==> src/rtl/r6x_gfx_pkg.sv <==
// Shared types and defaults for the RISC6 graphics front end.
package r6x_gfx_pkg;

  typedef enum logic [1:0] {
    StIdle  = 2'd0,
    StIssue = 2'd1,
    StWait  = 2'd2,
    StEmit  = 2'd3
  } disp_state_e;

  localparam int unsigned DefPixW    = 8;
  localparam int unsigned DefTimeout = 64;
  localparam int unsigned TmoCntW    = 16;

endpackage

==> src/rtl/shader_dispatch_if.sv <==
// Stream, shader start/done and status bundle around the shader dispatcher.
interface shader_dispatch_if
  import r6x_gfx_pkg::*;
#(
  parameter int unsigned PIX_W = DefPixW,
  parameter int unsigned CNT_W = 16
);
  logic             src_valid;
  logic             src_ready;
  logic [PIX_W-1:0] src_pixel;
  logic             src_last;
  logic             shd_start;
  logic [PIX_W-1:0] shd_pixel;
  logic             shd_done;
  logic [PIX_W-1:0] shd_result;
  logic             dst_valid;
  logic             dst_ready;
  logic [PIX_W-1:0] dst_pixel;
  logic             dst_last;
  logic             err_timeout;
  logic             err_clr;
  logic [CNT_W-1:0] pix_count;

  // master is the dispatcher, slave is the surrounding fetch/shader/line-buffer side
  modport master (
    input  src_valid, src_pixel, src_last, shd_done, shd_result, dst_ready, err_clr,
    output src_ready, shd_start, shd_pixel, dst_valid, dst_pixel, dst_last, err_timeout,
    output pix_count
  );

  modport slave (
    output src_valid, src_pixel, src_last, shd_done, shd_result, dst_ready, err_clr,
    input  src_ready, shd_start, shd_pixel, dst_valid, dst_pixel, dst_last, err_timeout,
    input  pix_count
  );

endinterface

==> src/rtl/shader_dispatch.sv <==
// Issues one pixel at a time to the shader, waits for done with a timeout guard,
// and forwards the shaded (or original, on timeout) pixel downstream.
module shader_dispatch
  import r6x_gfx_pkg::*;
#(
  parameter int unsigned PIX_W   = DefPixW,
  parameter int unsigned TIMEOUT = DefTimeout,
  parameter int unsigned CNT_W   = 16
) (
  input logic               clk,
  input logic               rst,
  shader_dispatch_if.master bus
);

  localparam logic [TmoCntW-1:0] TmoLast = TmoCntW'(TIMEOUT - 1);

  disp_state_e        r_state, w_state_d;
  logic [TmoCntW-1:0] r_tmo_cnt;
  logic [PIX_W-1:0]   r_src_pixel, r_dst_pixel;
  logic               r_src_last, r_dst_last;
  logic               r_shd_start, r_dst_valid, r_err;
  logic [CNT_W-1:0]   r_pix_count;
  logic               w_accept, w_done, w_timeout, w_emit_hs;
  logic               w_shd_start_d, w_dst_valid_d;

  assign w_accept  = (r_state == StIdle) && bus.src_valid;
  // done is only looked at in WAIT, so a held done from the last pixel is skipped in ISSUE
  assign w_done    = (r_state == StWait) && bus.shd_done;
  assign w_timeout = (r_state == StWait) && !bus.shd_done && (r_tmo_cnt == TmoLast);
  assign w_emit_hs = (r_state == StEmit) && bus.dst_ready;

  always_ff @(posedge clk or posedge rst) begin
    if (rst) r_state <= StIdle;
    else     r_state <= w_state_d;
  end

  always_comb begin
    w_state_d = r_state;
    unique case (r_state)
      StIdle:  if (bus.src_valid) w_state_d = StIssue;
      StIssue: w_state_d = StWait;
      StWait:  if (w_done || w_timeout) w_state_d = StEmit;
      StEmit:  if (bus.dst_ready) w_state_d = StIdle;
    endcase
  end

  always_comb begin
    w_shd_start_d = (w_state_d == StIssue);
    w_dst_valid_d = (w_state_d == StEmit);
  end

  always_ff @(posedge clk or posedge rst) begin
    if (rst) begin
      r_shd_start <= 1'b0;
      r_dst_valid <= 1'b0;
    end else begin
      r_shd_start <= w_shd_start_d;
      r_dst_valid <= w_dst_valid_d;
    end
  end

  always_ff @(posedge clk or posedge rst) begin
    if (rst) begin
      r_src_pixel <= '0;
      r_src_last  <= 1'b0;
      r_tmo_cnt   <= '0;
      r_dst_pixel <= '0;
      r_dst_last  <= 1'b0;
      r_err       <= 1'b0;
      r_pix_count <= '0;
    end else begin
      if (w_accept) begin
        r_src_pixel <= bus.src_pixel;
        r_src_last  <= bus.src_last;
      end
      if (r_state == StIssue) begin
        r_tmo_cnt <= '0;
      end else if ((r_state == StWait) && !bus.shd_done) begin
        r_tmo_cnt <= r_tmo_cnt + TmoCntW'(1);
      end
      if (w_done) begin
        r_dst_pixel <= bus.shd_result;
        r_dst_last  <= r_src_last;
      end else if (w_timeout) begin
        r_dst_pixel <= r_src_pixel;
        r_dst_last  <= r_src_last;
      end
      // a timeout in the same cycle as err_clr leaves the flag set
      if (w_timeout)        r_err <= 1'b1;
      else if (bus.err_clr) r_err <= 1'b0;
      if (w_emit_hs) r_pix_count <= r_pix_count + CNT_W'(1);
    end
  end

  assign bus.src_ready   = (r_state == StIdle);
  assign bus.shd_start   = r_shd_start;
  assign bus.shd_pixel   = r_src_pixel;
  assign bus.dst_valid   = r_dst_valid;
  assign bus.dst_pixel   = r_dst_pixel;
  assign bus.dst_last    = r_dst_last;
  assign bus.err_timeout = r_err;
  assign bus.pix_count   = r_pix_count;

endmodule

==> src/flat_wrapper.sv <==
// flat-port wrapper written by rule: the top's interface ports become plain ports
module shader_dispatch_flat import r6x_gfx_pkg::*;
#(
  parameter int unsigned PIX_W   = DefPixW,
  parameter int unsigned TIMEOUT = DefTimeout,
  parameter int unsigned CNT_W   = 16
)
  (clk, rst, bus_src_valid, bus_src_pixel, bus_src_last, bus_shd_done, bus_shd_result, bus_dst_ready, bus_err_clr, bus_src_ready, bus_shd_start, bus_shd_pixel, bus_dst_valid, bus_dst_pixel, bus_dst_last, bus_err_timeout, bus_pix_count);
  shader_dispatch_if #(.PIX_W(PIX_W), .CNT_W(CNT_W)) bus_i ();
  input logic clk;
  input logic rst;
  input wire logic [$bits(bus_i.src_valid)-1:0] bus_src_valid;
  input wire logic [$bits(bus_i.src_pixel)-1:0] bus_src_pixel;
  input wire logic [$bits(bus_i.src_last)-1:0] bus_src_last;
  input wire logic [$bits(bus_i.shd_done)-1:0] bus_shd_done;
  input wire logic [$bits(bus_i.shd_result)-1:0] bus_shd_result;
  input wire logic [$bits(bus_i.dst_ready)-1:0] bus_dst_ready;
  input wire logic [$bits(bus_i.err_clr)-1:0] bus_err_clr;
  output wire logic [$bits(bus_i.src_ready)-1:0] bus_src_ready;
  output wire logic [$bits(bus_i.shd_start)-1:0] bus_shd_start;
  output wire logic [$bits(bus_i.shd_pixel)-1:0] bus_shd_pixel;
  output wire logic [$bits(bus_i.dst_valid)-1:0] bus_dst_valid;
  output wire logic [$bits(bus_i.dst_pixel)-1:0] bus_dst_pixel;
  output wire logic [$bits(bus_i.dst_last)-1:0] bus_dst_last;
  output wire logic [$bits(bus_i.err_timeout)-1:0] bus_err_timeout;
  output wire logic [$bits(bus_i.pix_count)-1:0] bus_pix_count;
  assign bus_i.src_valid = bus_src_valid;
  assign bus_i.src_pixel = bus_src_pixel;
  assign bus_i.src_last = bus_src_last;
  assign bus_i.shd_done = bus_shd_done;
  assign bus_i.shd_result = bus_shd_result;
  assign bus_i.dst_ready = bus_dst_ready;
  assign bus_i.err_clr = bus_err_clr;
  assign bus_src_ready = bus_i.src_ready;
  assign bus_shd_start = bus_i.shd_start;
  assign bus_shd_pixel = bus_i.shd_pixel;
  assign bus_dst_valid = bus_i.dst_valid;
  assign bus_dst_pixel = bus_i.dst_pixel;
  assign bus_dst_last = bus_i.dst_last;
  assign bus_err_timeout = bus_i.err_timeout;
  assign bus_pix_count = bus_i.pix_count;
  shader_dispatch #(.PIX_W(PIX_W), .TIMEOUT(TIMEOUT), .CNT_W(CNT_W)) u_core (.clk(clk), .rst(rst), .bus(bus_i));
endmodule
==> config.mk <==
export PLATFORM = ihp-sg13g2
export DESIGN_NAME = shader_dispatch_flat
export DESIGN_NICKNAME = d
export VERILOG_FILES = /design/src/rtl/r6x_gfx_pkg.sv /design/src/rtl/shader_dispatch_if.sv /design/src/rtl/shader_dispatch.sv /design/src/flat_wrapper.sv
export SDC_FILE = /design/constraint.sdc
export NUM_CORES = 1
export LEC_CHECK = 0
export BUFFER_PORTS_ARGS = -buffer_cell sg13g2_buf_4
export CAP_MARGIN = 5
export CORE_MARGIN = 17
export CORE_UTILIZATION = 40
export CTS_CLUSTER_DIAMETER = 200
export DETAILED_ROUTE_END_ITERATION = 8
export RECOVER_POWER = 25
export SETUP_SLACK_MARGIN = 0.1
export SLEW_MARGIN = 5
export SYNTH_ARGS = -nofsm -noshare
export SYNTH_HDL_FRONTEND = slang
export SYNTH_SLANG_ARGS = --single-unit
export TNS_END_PERCENT = 5
==> constraint.sdc <==
create_clock -name clk -period 3.8 [get_ports clk]
set_input_delay 0.57 -clock clk [delete_from_list [all_inputs] [get_ports clk]]
set_output_delay 0.57 -clock clk [all_outputs]
set_load 0.005 [all_outputs]
==> results.txt, run 1 <==
Worst VDD drop: 1870 uV
Fillers: 601
leakage power: 367 nW
CP arrival: 1.83 ns
Syn Inst Count: 225
n_diodes: 0
routed wl Metal4: 34 um
first-pass GRT wire length: 12.4 mm
crit path time final: 1.71 ns
setup violators final: 0
crit-path max FO: 7
initial antenna violation count: 0
outcome: complete, no violations
Clock Tree Root: buf_4
drt first pass iters: 4
largest stage delay on the critical path: 0.33 ns
DRT antenna net count: 0
Setup WS post-layout: 2.09 ns
mux contribution to synthesized area: 0.103
total of max-cap violations: 0
Metal3 WL: 3.43 mm
RSZ-0062 raised after global routing: false
FF/Latch Area: 0.00269 mm^2
H-tree Lvls: 3
sequential share of the synthesized area: 0.587
final hold vios: 0
Setup TNS: 0 ns
Max Clock Skew: 0.00363 ns
number of synthesized register bits: 55
Synth Flop Type: dfrbpq_1
XOR/XNOR Fraction of Synth Area: 0.0601
Port Buffer Count: 59
# IOs: 60
largest net degree at the start of global routing: 9
hold crit path type: register to register
Design Area, Final: 0.00560 mm^2
# hold bufs at CTS: 0
placer congestion estimate: 0.508
cells along the critical path: buf_1 > nand2b_1 > nor4_2 > and4_1 > buf_1 > mux2_1 > mux2_1
DIE WIDTH: 141 um
Final period util: 0.451
CP startpoint kind: input port
Compound-Gate Fraction of Synth Area: 0.0621
CORE AREA: 0.0109 mm^2
DR WL/cell: 26.0 um
Avg Synthesized Cell Area: 20.4 um^2
Worst slew margin: 0.835
post-CTS sizing: 0
main combinational cell family by area after synthesis: simple AND/OR/NAND/NOR gates
top layer in use: Metal4
vias: 1,772
Tot GR Track Use: 0.0555
initial DRC count: 143
DRT Metal2 WL: 4.35 mm
Final Core Density: 0.515
fraction of layout cells with a size suffix above 1: 0.226
Initial Utilization: 0.422
total congestion overflow: 0
Synth cell types: 27
post-place setup slack: 1.85 ns
Post-Route WL: 7.82 mm
Std-Cell Rows: 27
Slowest cell on crit path: and4_1
nature of the critical path endpoint: register
dpl hpwl: 6.14 mm
Worst Max-Slew Pin Slew: 0.414 ns
DRC viols: 0
max-fanout violation count: 0
Area growth, synth to finish: 22.2%
Syn Std Cell Area: 0.00459 mm^2
die height: 141 um
post-synthesis simple-gate area fraction: 0.161
CTS tree: built
# Post-CTS Setup Buffers: 0
worst hold-check slack: 0.288 ns
vias in the first global route: 1,899
CTS max path bufs: 2
Clock transition at path regs: 0.05 ns
CTS sink cnt: 55
top-area cell type share of the netlist area: 0.587
Die Area: 0.0199 mm^2
Clk Latency, worst-skew pair: 0.23 ns
PD cells: 297 mW/mm^2
fmax: 583 MHz
n_taps: 0
Ys Warns: 1
total clock buffers created by CTS: 9
post-detailed-placement cell area: 0.00547 mm^2
Net Count, Synth: 248
Worst Path Required: 3.91 ns
footprint of the multi-input gates: 0.00177 mm^2
Yosys top cell by area: dfrbpq_1
crit path kind: input port to register
Final #Nets: 325
dominant cells by area after synthesis: dfrbpq_1, mux2_1, xnor2_1
max-slew violations: 0
vias per inst: 5.89
[power breakdown]
part	total [mW]	internal, mW	switching (mW)
Sequential	1.07	0.990	0.0778
Clock	0.207	0.0883	0.118
Combinational	0.389	0.251	0.138
[synth_stat cells, types with 2 or more instances]
library cell,n
nor2b_1,4
and4_1,3
or3_1,2
nand3b_1,2
xor2_1,4
nor3_1,4
or2_1,2
o21ai_1,23
nand4_1,8
a21oi_1,7
nand2_1,17
nand3_1,9
dfrbpq_1,55
inv_1,8
nor4_2,2
and2_1,4
buf_2,2
mux2_1,26
xnor2_1,15
buf_1,5
nor2_1,11
nand2b_1,7
[critical path: cells and delay by family]
family        cells  cell delay, ns
buf+inv           2            0.27
mux               2            0.30
simple gates      3            0.68
[registers in the layout, summed over array words and instances (netlist names)]
| name | flops |
|---|---|
| u_core.bus.dst_valid | 1 |
| u_core.r_tmo_cnt | 16 |
| u_core.bus.pix_count | 16 |
| u_core.bus.shd_start | 1 |
| u_core.bus.dst_pixel | 8 |
| u_core.r_src_last | 1 |
| u_core.bus.err_timeout | 1 |
| u_core.bus.shd_pixel | 8 |
| u_core.bus.dst_last | 1 |
| u_core.r_state | 2 |
[metrics by stage]
| step | total power [mW] | instances |
|---|---|---|
| after global routing | 1.75 | 301 |
| final | 1.66 | 301 |
| after global placement | 1.48 | 291 |
| after detailed placement | 1.48 | 291 |
| after floorplan | 1.26 | 225 |
| after CTS | 1.69 | 301 |
[layer usage]
layer,GRT usage,vias up
Metal1,-,978
Metal2,0.144,787
Metal3,0.0850,7
Metal4,0,0
Metal5,0,-
[cells in the final DEF (no fill, tap or decap), types with 9 or more instances in the layout]
master / count
o21ai_1: 23
buf_4: 66
inv_1: 9
xnor2_1: 15
mux2_1: 26
nand3_1: 9
dfrbpq_1: 55
nand2_1: 17
nor2_1: 11
buf_1: 16
[cell type report]
cell class              instances  area share
multi-input cells             154       0.316
clock buffers                   9      0.0233
flip-flops and latches         55       0.481
inverters                       8     0.00777
clock inverters                 1    0.000972
repair buffers                 74       0.171
[path summary, 6_finish.rpt]
| path | start | to | slack (ns) | cells past startpoint |
|---|---|---|---|---|
| max in group asynchronous | rst | u_core.bus.pix_count[8] | 2.45 | 4 |
| min in group asynchronous | rst | u_core.r_tmo_cnt[9] | 0.84 | 2 |
| max | bus_shd_done | u_core.bus.dst_pixel[7] | 2.09 | 7 |
| min | u_core.bus.pix_count[15] | u_core.bus.pix_count[15] | 0.29 | 1 |
| min reg2reg | u_core.bus.pix_count[15] | u_core.bus.pix_count[15] | 0.29 | 1 |
| max reg2reg | u_core.r_tmo_cnt[2] | u_core.bus.dst_pixel[7] | 2.13 | 6 |
[cell families (layout without fill, tap and decap cells)]
group | Yosys count | after routing
simple gates | 78 | 78
buf+inv | 16 | 92
compound gates | 31 | 31
mux | 26 | 26
flops | 55 | 55
xor+xnor | 19 | 19
(Power assumes the default switching activity.)
==> run 2: changes to the inputs <==
PLACE_DENSITY = 0.65   (was not set)
clock period = 1.4 ns   (was 3.8 ns; I/O delays follow)
==> run 2 against run 1 <==
Global-route usage rose by 0.42 points; clock skew fell by 0.0014 ns; power rose to 2.8 times the previous value; count of clock-buffer cells in the layout stayed put.
==> results.txt, run 2 (synthesis results as in run 1) <==
RSZ-0062 raised after global routing: true
Tot GR Track Use: 0.0597
cell-internal power: 3.64 mW
Pwr Total: 4.59 mW
CTS tree: built
crit path kind: register to register
crit-path max FO: 5
Clock Tree Root: buf_4
Worst Path Required: 1.52 ns
fraction of layout cells with a size suffix above 1: 0.241
Initial Utilization: 0.422
vias: 1,853
n_diodes: 0
Clock transition at path regs: 0.05 ns
Die Area: 0.0199 mm^2
outcome: complete, no violations
largest net degree at the start of global routing: 9
setup violators final: 0
Setup TNS: 0 ns
Comb power frac: 0.249
max-slew violations: 0
Placed Cells: 304
drt first pass iters: 4
total congestion overflow: 0
Final Core Density: 0.528
DR WL/cell: 26.1 um
H-tree Lvls: 3
hold crit path type: input port to register
CP arrival: 1.39 ns
post-place setup slack: 0.0243 ns
crit path time final: 1.27 ns
total clock buffers created by CTS: 9
post-detailed-placement cell area: 0.00559 mm^2
Max Clock Skew: 0.00224 ns
final non-filler cell total: 316
DRT antenna net count: 0
worst hold-check slack: 0.161 ns
Flop pwr share: 0.629
Worst VDD drop: 9760 uV
Fillers: 612
Clk Latency, worst-skew pair: 0.23 ns
Final #Nets: 340
CTS sink cnt: 55
Worst slew margin: 0.893
Worst Max-Slew Pin Slew: 0.268 ns
vias in the first global route: 2,030
CTS max path bufs: 2
# IOs: 60
most frequent cells in the layout: buf_4, dfrbpq_1, mux2_1, buf_1, o21ai_1
PD cells: 800 mW/mm^2
Final period util: 0.906
Std-Cell Rows: 27
commonest non-fill, non-tap cell in the layout: buf_4
total of max-cap violations: 0
Area growth, synth to finish: 25.1%
vias per inst: 5.86
placer congestion estimate: 0.513
switch share: 0.206
Design Area, Final: 0.00574 mm^2
initial DRC count: 78
leakage power: 356 nW
initial antenna violation count: 0
max-fanout violation count: 0
dpl hpwl: 6.59 mm
# hold bufs at CTS: 0
P_sw: 0.946 mW
final hold vios: 0
Port Buffer Count: 59
n_taps: 0
CP startpoint kind: register
first-pass GRT wire length: 13.2 mm
Post-Route WL: 8.23 mm
nature of the critical path endpoint: register
fmax: 788 MHz
CORE AREA: 0.0109 mm^2
DIE WIDTH: 141 um
Setup WS post-layout: 0.132 ns
clock network fraction of design power: 0.122
die height: 141 um
DRC viols: 0
-- run 2: changes by cell type in the layout (fill, tap and decap cells not counted), sizes merged --
cell / delta
buf: +15
-- run 2: worst paths after layout --
| kind | start | end | cells after the start | slack, ns |
|---|---|---|---|---|
| max | u_core.r_tmo_cnt[13] | u_core.bus.dst_pixel[5] | 6 | 0.13 |
| min | bus_src_pixel[3] | u_core.bus.shd_pixel[3] | 2 | 0.16 |
| max reg2reg | u_core.r_tmo_cnt[13] | u_core.bus.dst_pixel[5] | 6 | 0.13 |
| min reg2reg | u_core.bus.pix_count[15] | u_core.bus.pix_count[15] | 1 | 0.29 |
| max in group asynchronous | rst | u_core.bus.pix_count[4] | 4 | 0.47 |
| min in group asynchronous | rst | u_core.bus.err_timeout | 2 | 0.40 |
-- run 2: metal layers --
metal | up-vias | routed length [um] | global-route usage
Metal1 | 1006 | - | -
Metal3 | 12 | 3640 | 0.0908
Metal5 | - | 0 | 0
Metal4 | 0 | 40 | 0
Metal2 | 835 | 4550 | 0.155
-- run 2: critical path, stage by stage, from the launching register on --
cell and delay (ns):
dfrbpq_1 0.21, or4_1 0.21, nor3_1 0.09, and4_2 0.23, buf_2 0.12, mux2_1 0.17, mux2_1 0.11
-- run 2: repair_timing --
action                     4_1_cts  5_1_grt
pin swaps                        3        0
setup endpoints to repair        7       17
setup buffers                    2        0
gates resized for setup          1        1
-- run 2: power groups by stage --
stage          clock, mW  combinational (mW)  sequential [mW]
2_1_floorplan          0               0.549             2.87
3_3_place_gp           0                1.14             2.92
3_5_place_dp           0                1.15             2.93
4_1_cts            0.583                1.16             2.89
5_1_grt            0.640                1.25             2.93
6_report           0.560                1.14             2.89
-- run 2: final cells by class --
class	instances	area (um^2)	share of cell area
multi-input cells	154	1770	0.309
clock buffers	9	131	0.0228
flip-flops and latches	55	2690	0.470
inverters	8	43.5	0.00759
repair buffers	89	1090	0.190
clock inverters	1	5.44	0.000949
==> run 3: changes to the inputs <==
CORE_MARGIN = 25   (was 17)
==> run 3 against run 2 <==
Wire length increased by 4.5%; setup slack got worse by 0.0035 ns; cell area increased by 1.0%; largest power group unchanged.
==> results.txt, run 3 (synthesis results as in run 1) <==
largest net degree at the start of global routing: 9
Worst slew margin: 0.897
Port Buffer Count: 59
Clock transition at path regs: 0.05 ns
initial DRC count: 118
Worst VDD drop: 6720 uV
Pwr Total: 4.61 mW
Post-Route WL: 8.61 mm
crit path time final: 1.27 ns
Top cell by count, worst path: mux2_1
CTS sink cnt: 55
Initial Utilization: 0.422
DRC viols: 0
most frequent cells in the layout: buf_4, dfrbpq_1, mux2_1, buf_1, o21ai_1
cells along the critical path: or4_1 > nor3_1 > and4_2 > buf_2 > mux2_1 > mux2_1
vias per inst: 5.85
hold crit path type: input port to register
DR WL/cell: 27.1 um
H-tree Lvls: 3
Tot GR Track Use: 0.0498
Std-Cell Rows: 27
total of max-cap violations: 0
Critical R2R Launch: u_core.r_tmo_cnt[13]
Setup TNS: 0 ns
footprint of the multi-input gates: 0.00178 mm^2
crit-path max FO: 4
Slowest cell on crit path: and4_2
commonest non-fill, non-tap cell in the layout: buf_4
outcome: complete, no violations
cell-internal power: 3.67 mW
die height: 157 um
CP arrival: 1.39 ns
switch share: 0.205
Flop pwr share: 0.629
Area growth, synth to finish: 26.3%
Setup crit start: u_core.r_tmo_cnt[13]
Worst Max-Slew Pin Slew: 0.259 ns
fmax: 786 MHz
delay-heaviest family, CP: simple AND/OR/NAND/NOR gates
Clk Latency, worst-skew pair: 0.23 ns
total congestion overflow: 0
DIE WIDTH: 157 um
Worst Path Required: 1.52 ns
CTS max path bufs: 2
CORE AREA: 0.0109 mm^2
vias in the first global route: 1,978
setup violators final: 0
R2R depth: 6
fraction of layout cells with a size suffix above 1: 0.268
CP Depth: 6
Final #Nets: 341
Setup crit end: u_core.bus.dst_pixel[0]
n_taps: 0
Buf+Inv Stages, Crit Path: 1
FF/Latch Area: 0.00271 mm^2
Hold Startpoint: bus_src_last
post-place setup slack: 0.00775 ns
r2r endpoint: u_core.bus.dst_pixel[0]
placer congestion estimate: 0.526
PD cells: 796 mW/mm^2
Setup WS post-layout: 0.128 ns
leakage power: 352 nW
clock network fraction of design power: 0.121
first-pass GRT wire length: 13.5 mm
max-fanout violation count: 0
# IOs: 60
CP startpoint kind: register
n_diodes: 0
crit path kind: register to register
total clock buffers created by CTS: 9
Die Area: 0.0247 mm^2
Max Clock Skew: 0.00269 ns
Fillers: 617
nature of the critical path endpoint: register
DRT antenna net count: 0
Clock Tree Root: buf_4
final hold vios: 0
dpl hpwl: 6.94 mm
max-slew violations: 0
largest stage delay on the critical path: 0.25 ns
drt first pass iters: 4
vias: 1,853
initial antenna violation count: 0
P_sw: 0.943 mW
# hold bufs at CTS: 0
CTS tree: built
Comb power frac: 0.250
r2r setup slk: 0.13 ns
RSZ-0062 raised after global routing: true
Final period util: 0.908
## run 3: cell types whose count changed in the layout (fill, tap and decap cells not counted), moves of 2 or more
cell	previous run	this run
buf_2	5	2
buf_8	0	2
dfrbpq_1	55	48
dfrbpq_2	0	7
## run 3: what timing repair did
action                                  CTS  global route
pin swaps                                 3             6
gates resized for setup                   1            13
endpoints found under the setup margin    7            16
setup buffers                             3             1
## run 3: worst min path at each step
stage,slack (ns),depth (start not counted),end
after detailed placement,0.29,1,u_core.bus.pix_count[15]
after global routing,0.14,2,u_core.bus.shd_pixel[7]
after CTS,0.16,2,u_core.bus.shd_pixel[7]
after global placement,0.27,1,u_core.bus.pix_count[15]
after floorplan,0.27,1,u_core.bus.pix_count[15]
final,0.17,2,u_core.r_src_last
## run 3: routing by layer
metal   GRT usage  up-vias  wire length (um)
Metal5          0        -                 0
Metal2      0.128      828              4780
Metal3     0.0767       14              3790
Metal4          0        0                39
Metal1          -     1011                 -
## run 3: per-stage QoR
| step | std cells | instance area, um^2 | hold slack [ns] | utilization |
|---|---|---|---|---|
| 5_1_grt | 317 | 5800 | 0.138 | 0.533 |
| 3_3_place_gp | 303 | 5610 | 0.274 | 0.516 |
| 2_1_floorplan | 225 | 4590 | 0.268 | - |
| 6_report | 317 | 5800 | 0.169 | 0.533 |
| 3_5_place_dp | 303 | 5610 | 0.287 | 0.516 |
| 4_1_cts | 316 | 5770 | 0.157 | 0.530 |
## run 3: cell type report
cell class / count / share of cell area
Clock inverter: 1 / 0.000939
Clock buffer: 9 / 0.0225
Inverter: 8 / 0.00751
Multi-Input combinational cell: 154 / 0.307
Sequential cell: 55 / 0.467
Timing Repair Buffer: 90 / 0.195
## run 3: power by group through the flow
| stage | clock network [mW] | registers [mW] | logic [mW] |
|---|---|---|---|
| final | 0.556 | 2.90 | 1.15 |
| after global routing | 0.640 | 2.94 | 1.28 |
| after CTS | 0.584 | 2.89 | 1.19 |
| after detailed placement | 0 | 2.93 | 1.18 |
| after global placement | 0 | 2.91 | 1.16 |
| after floorplan | 0 | 2.87 | 0.549 |
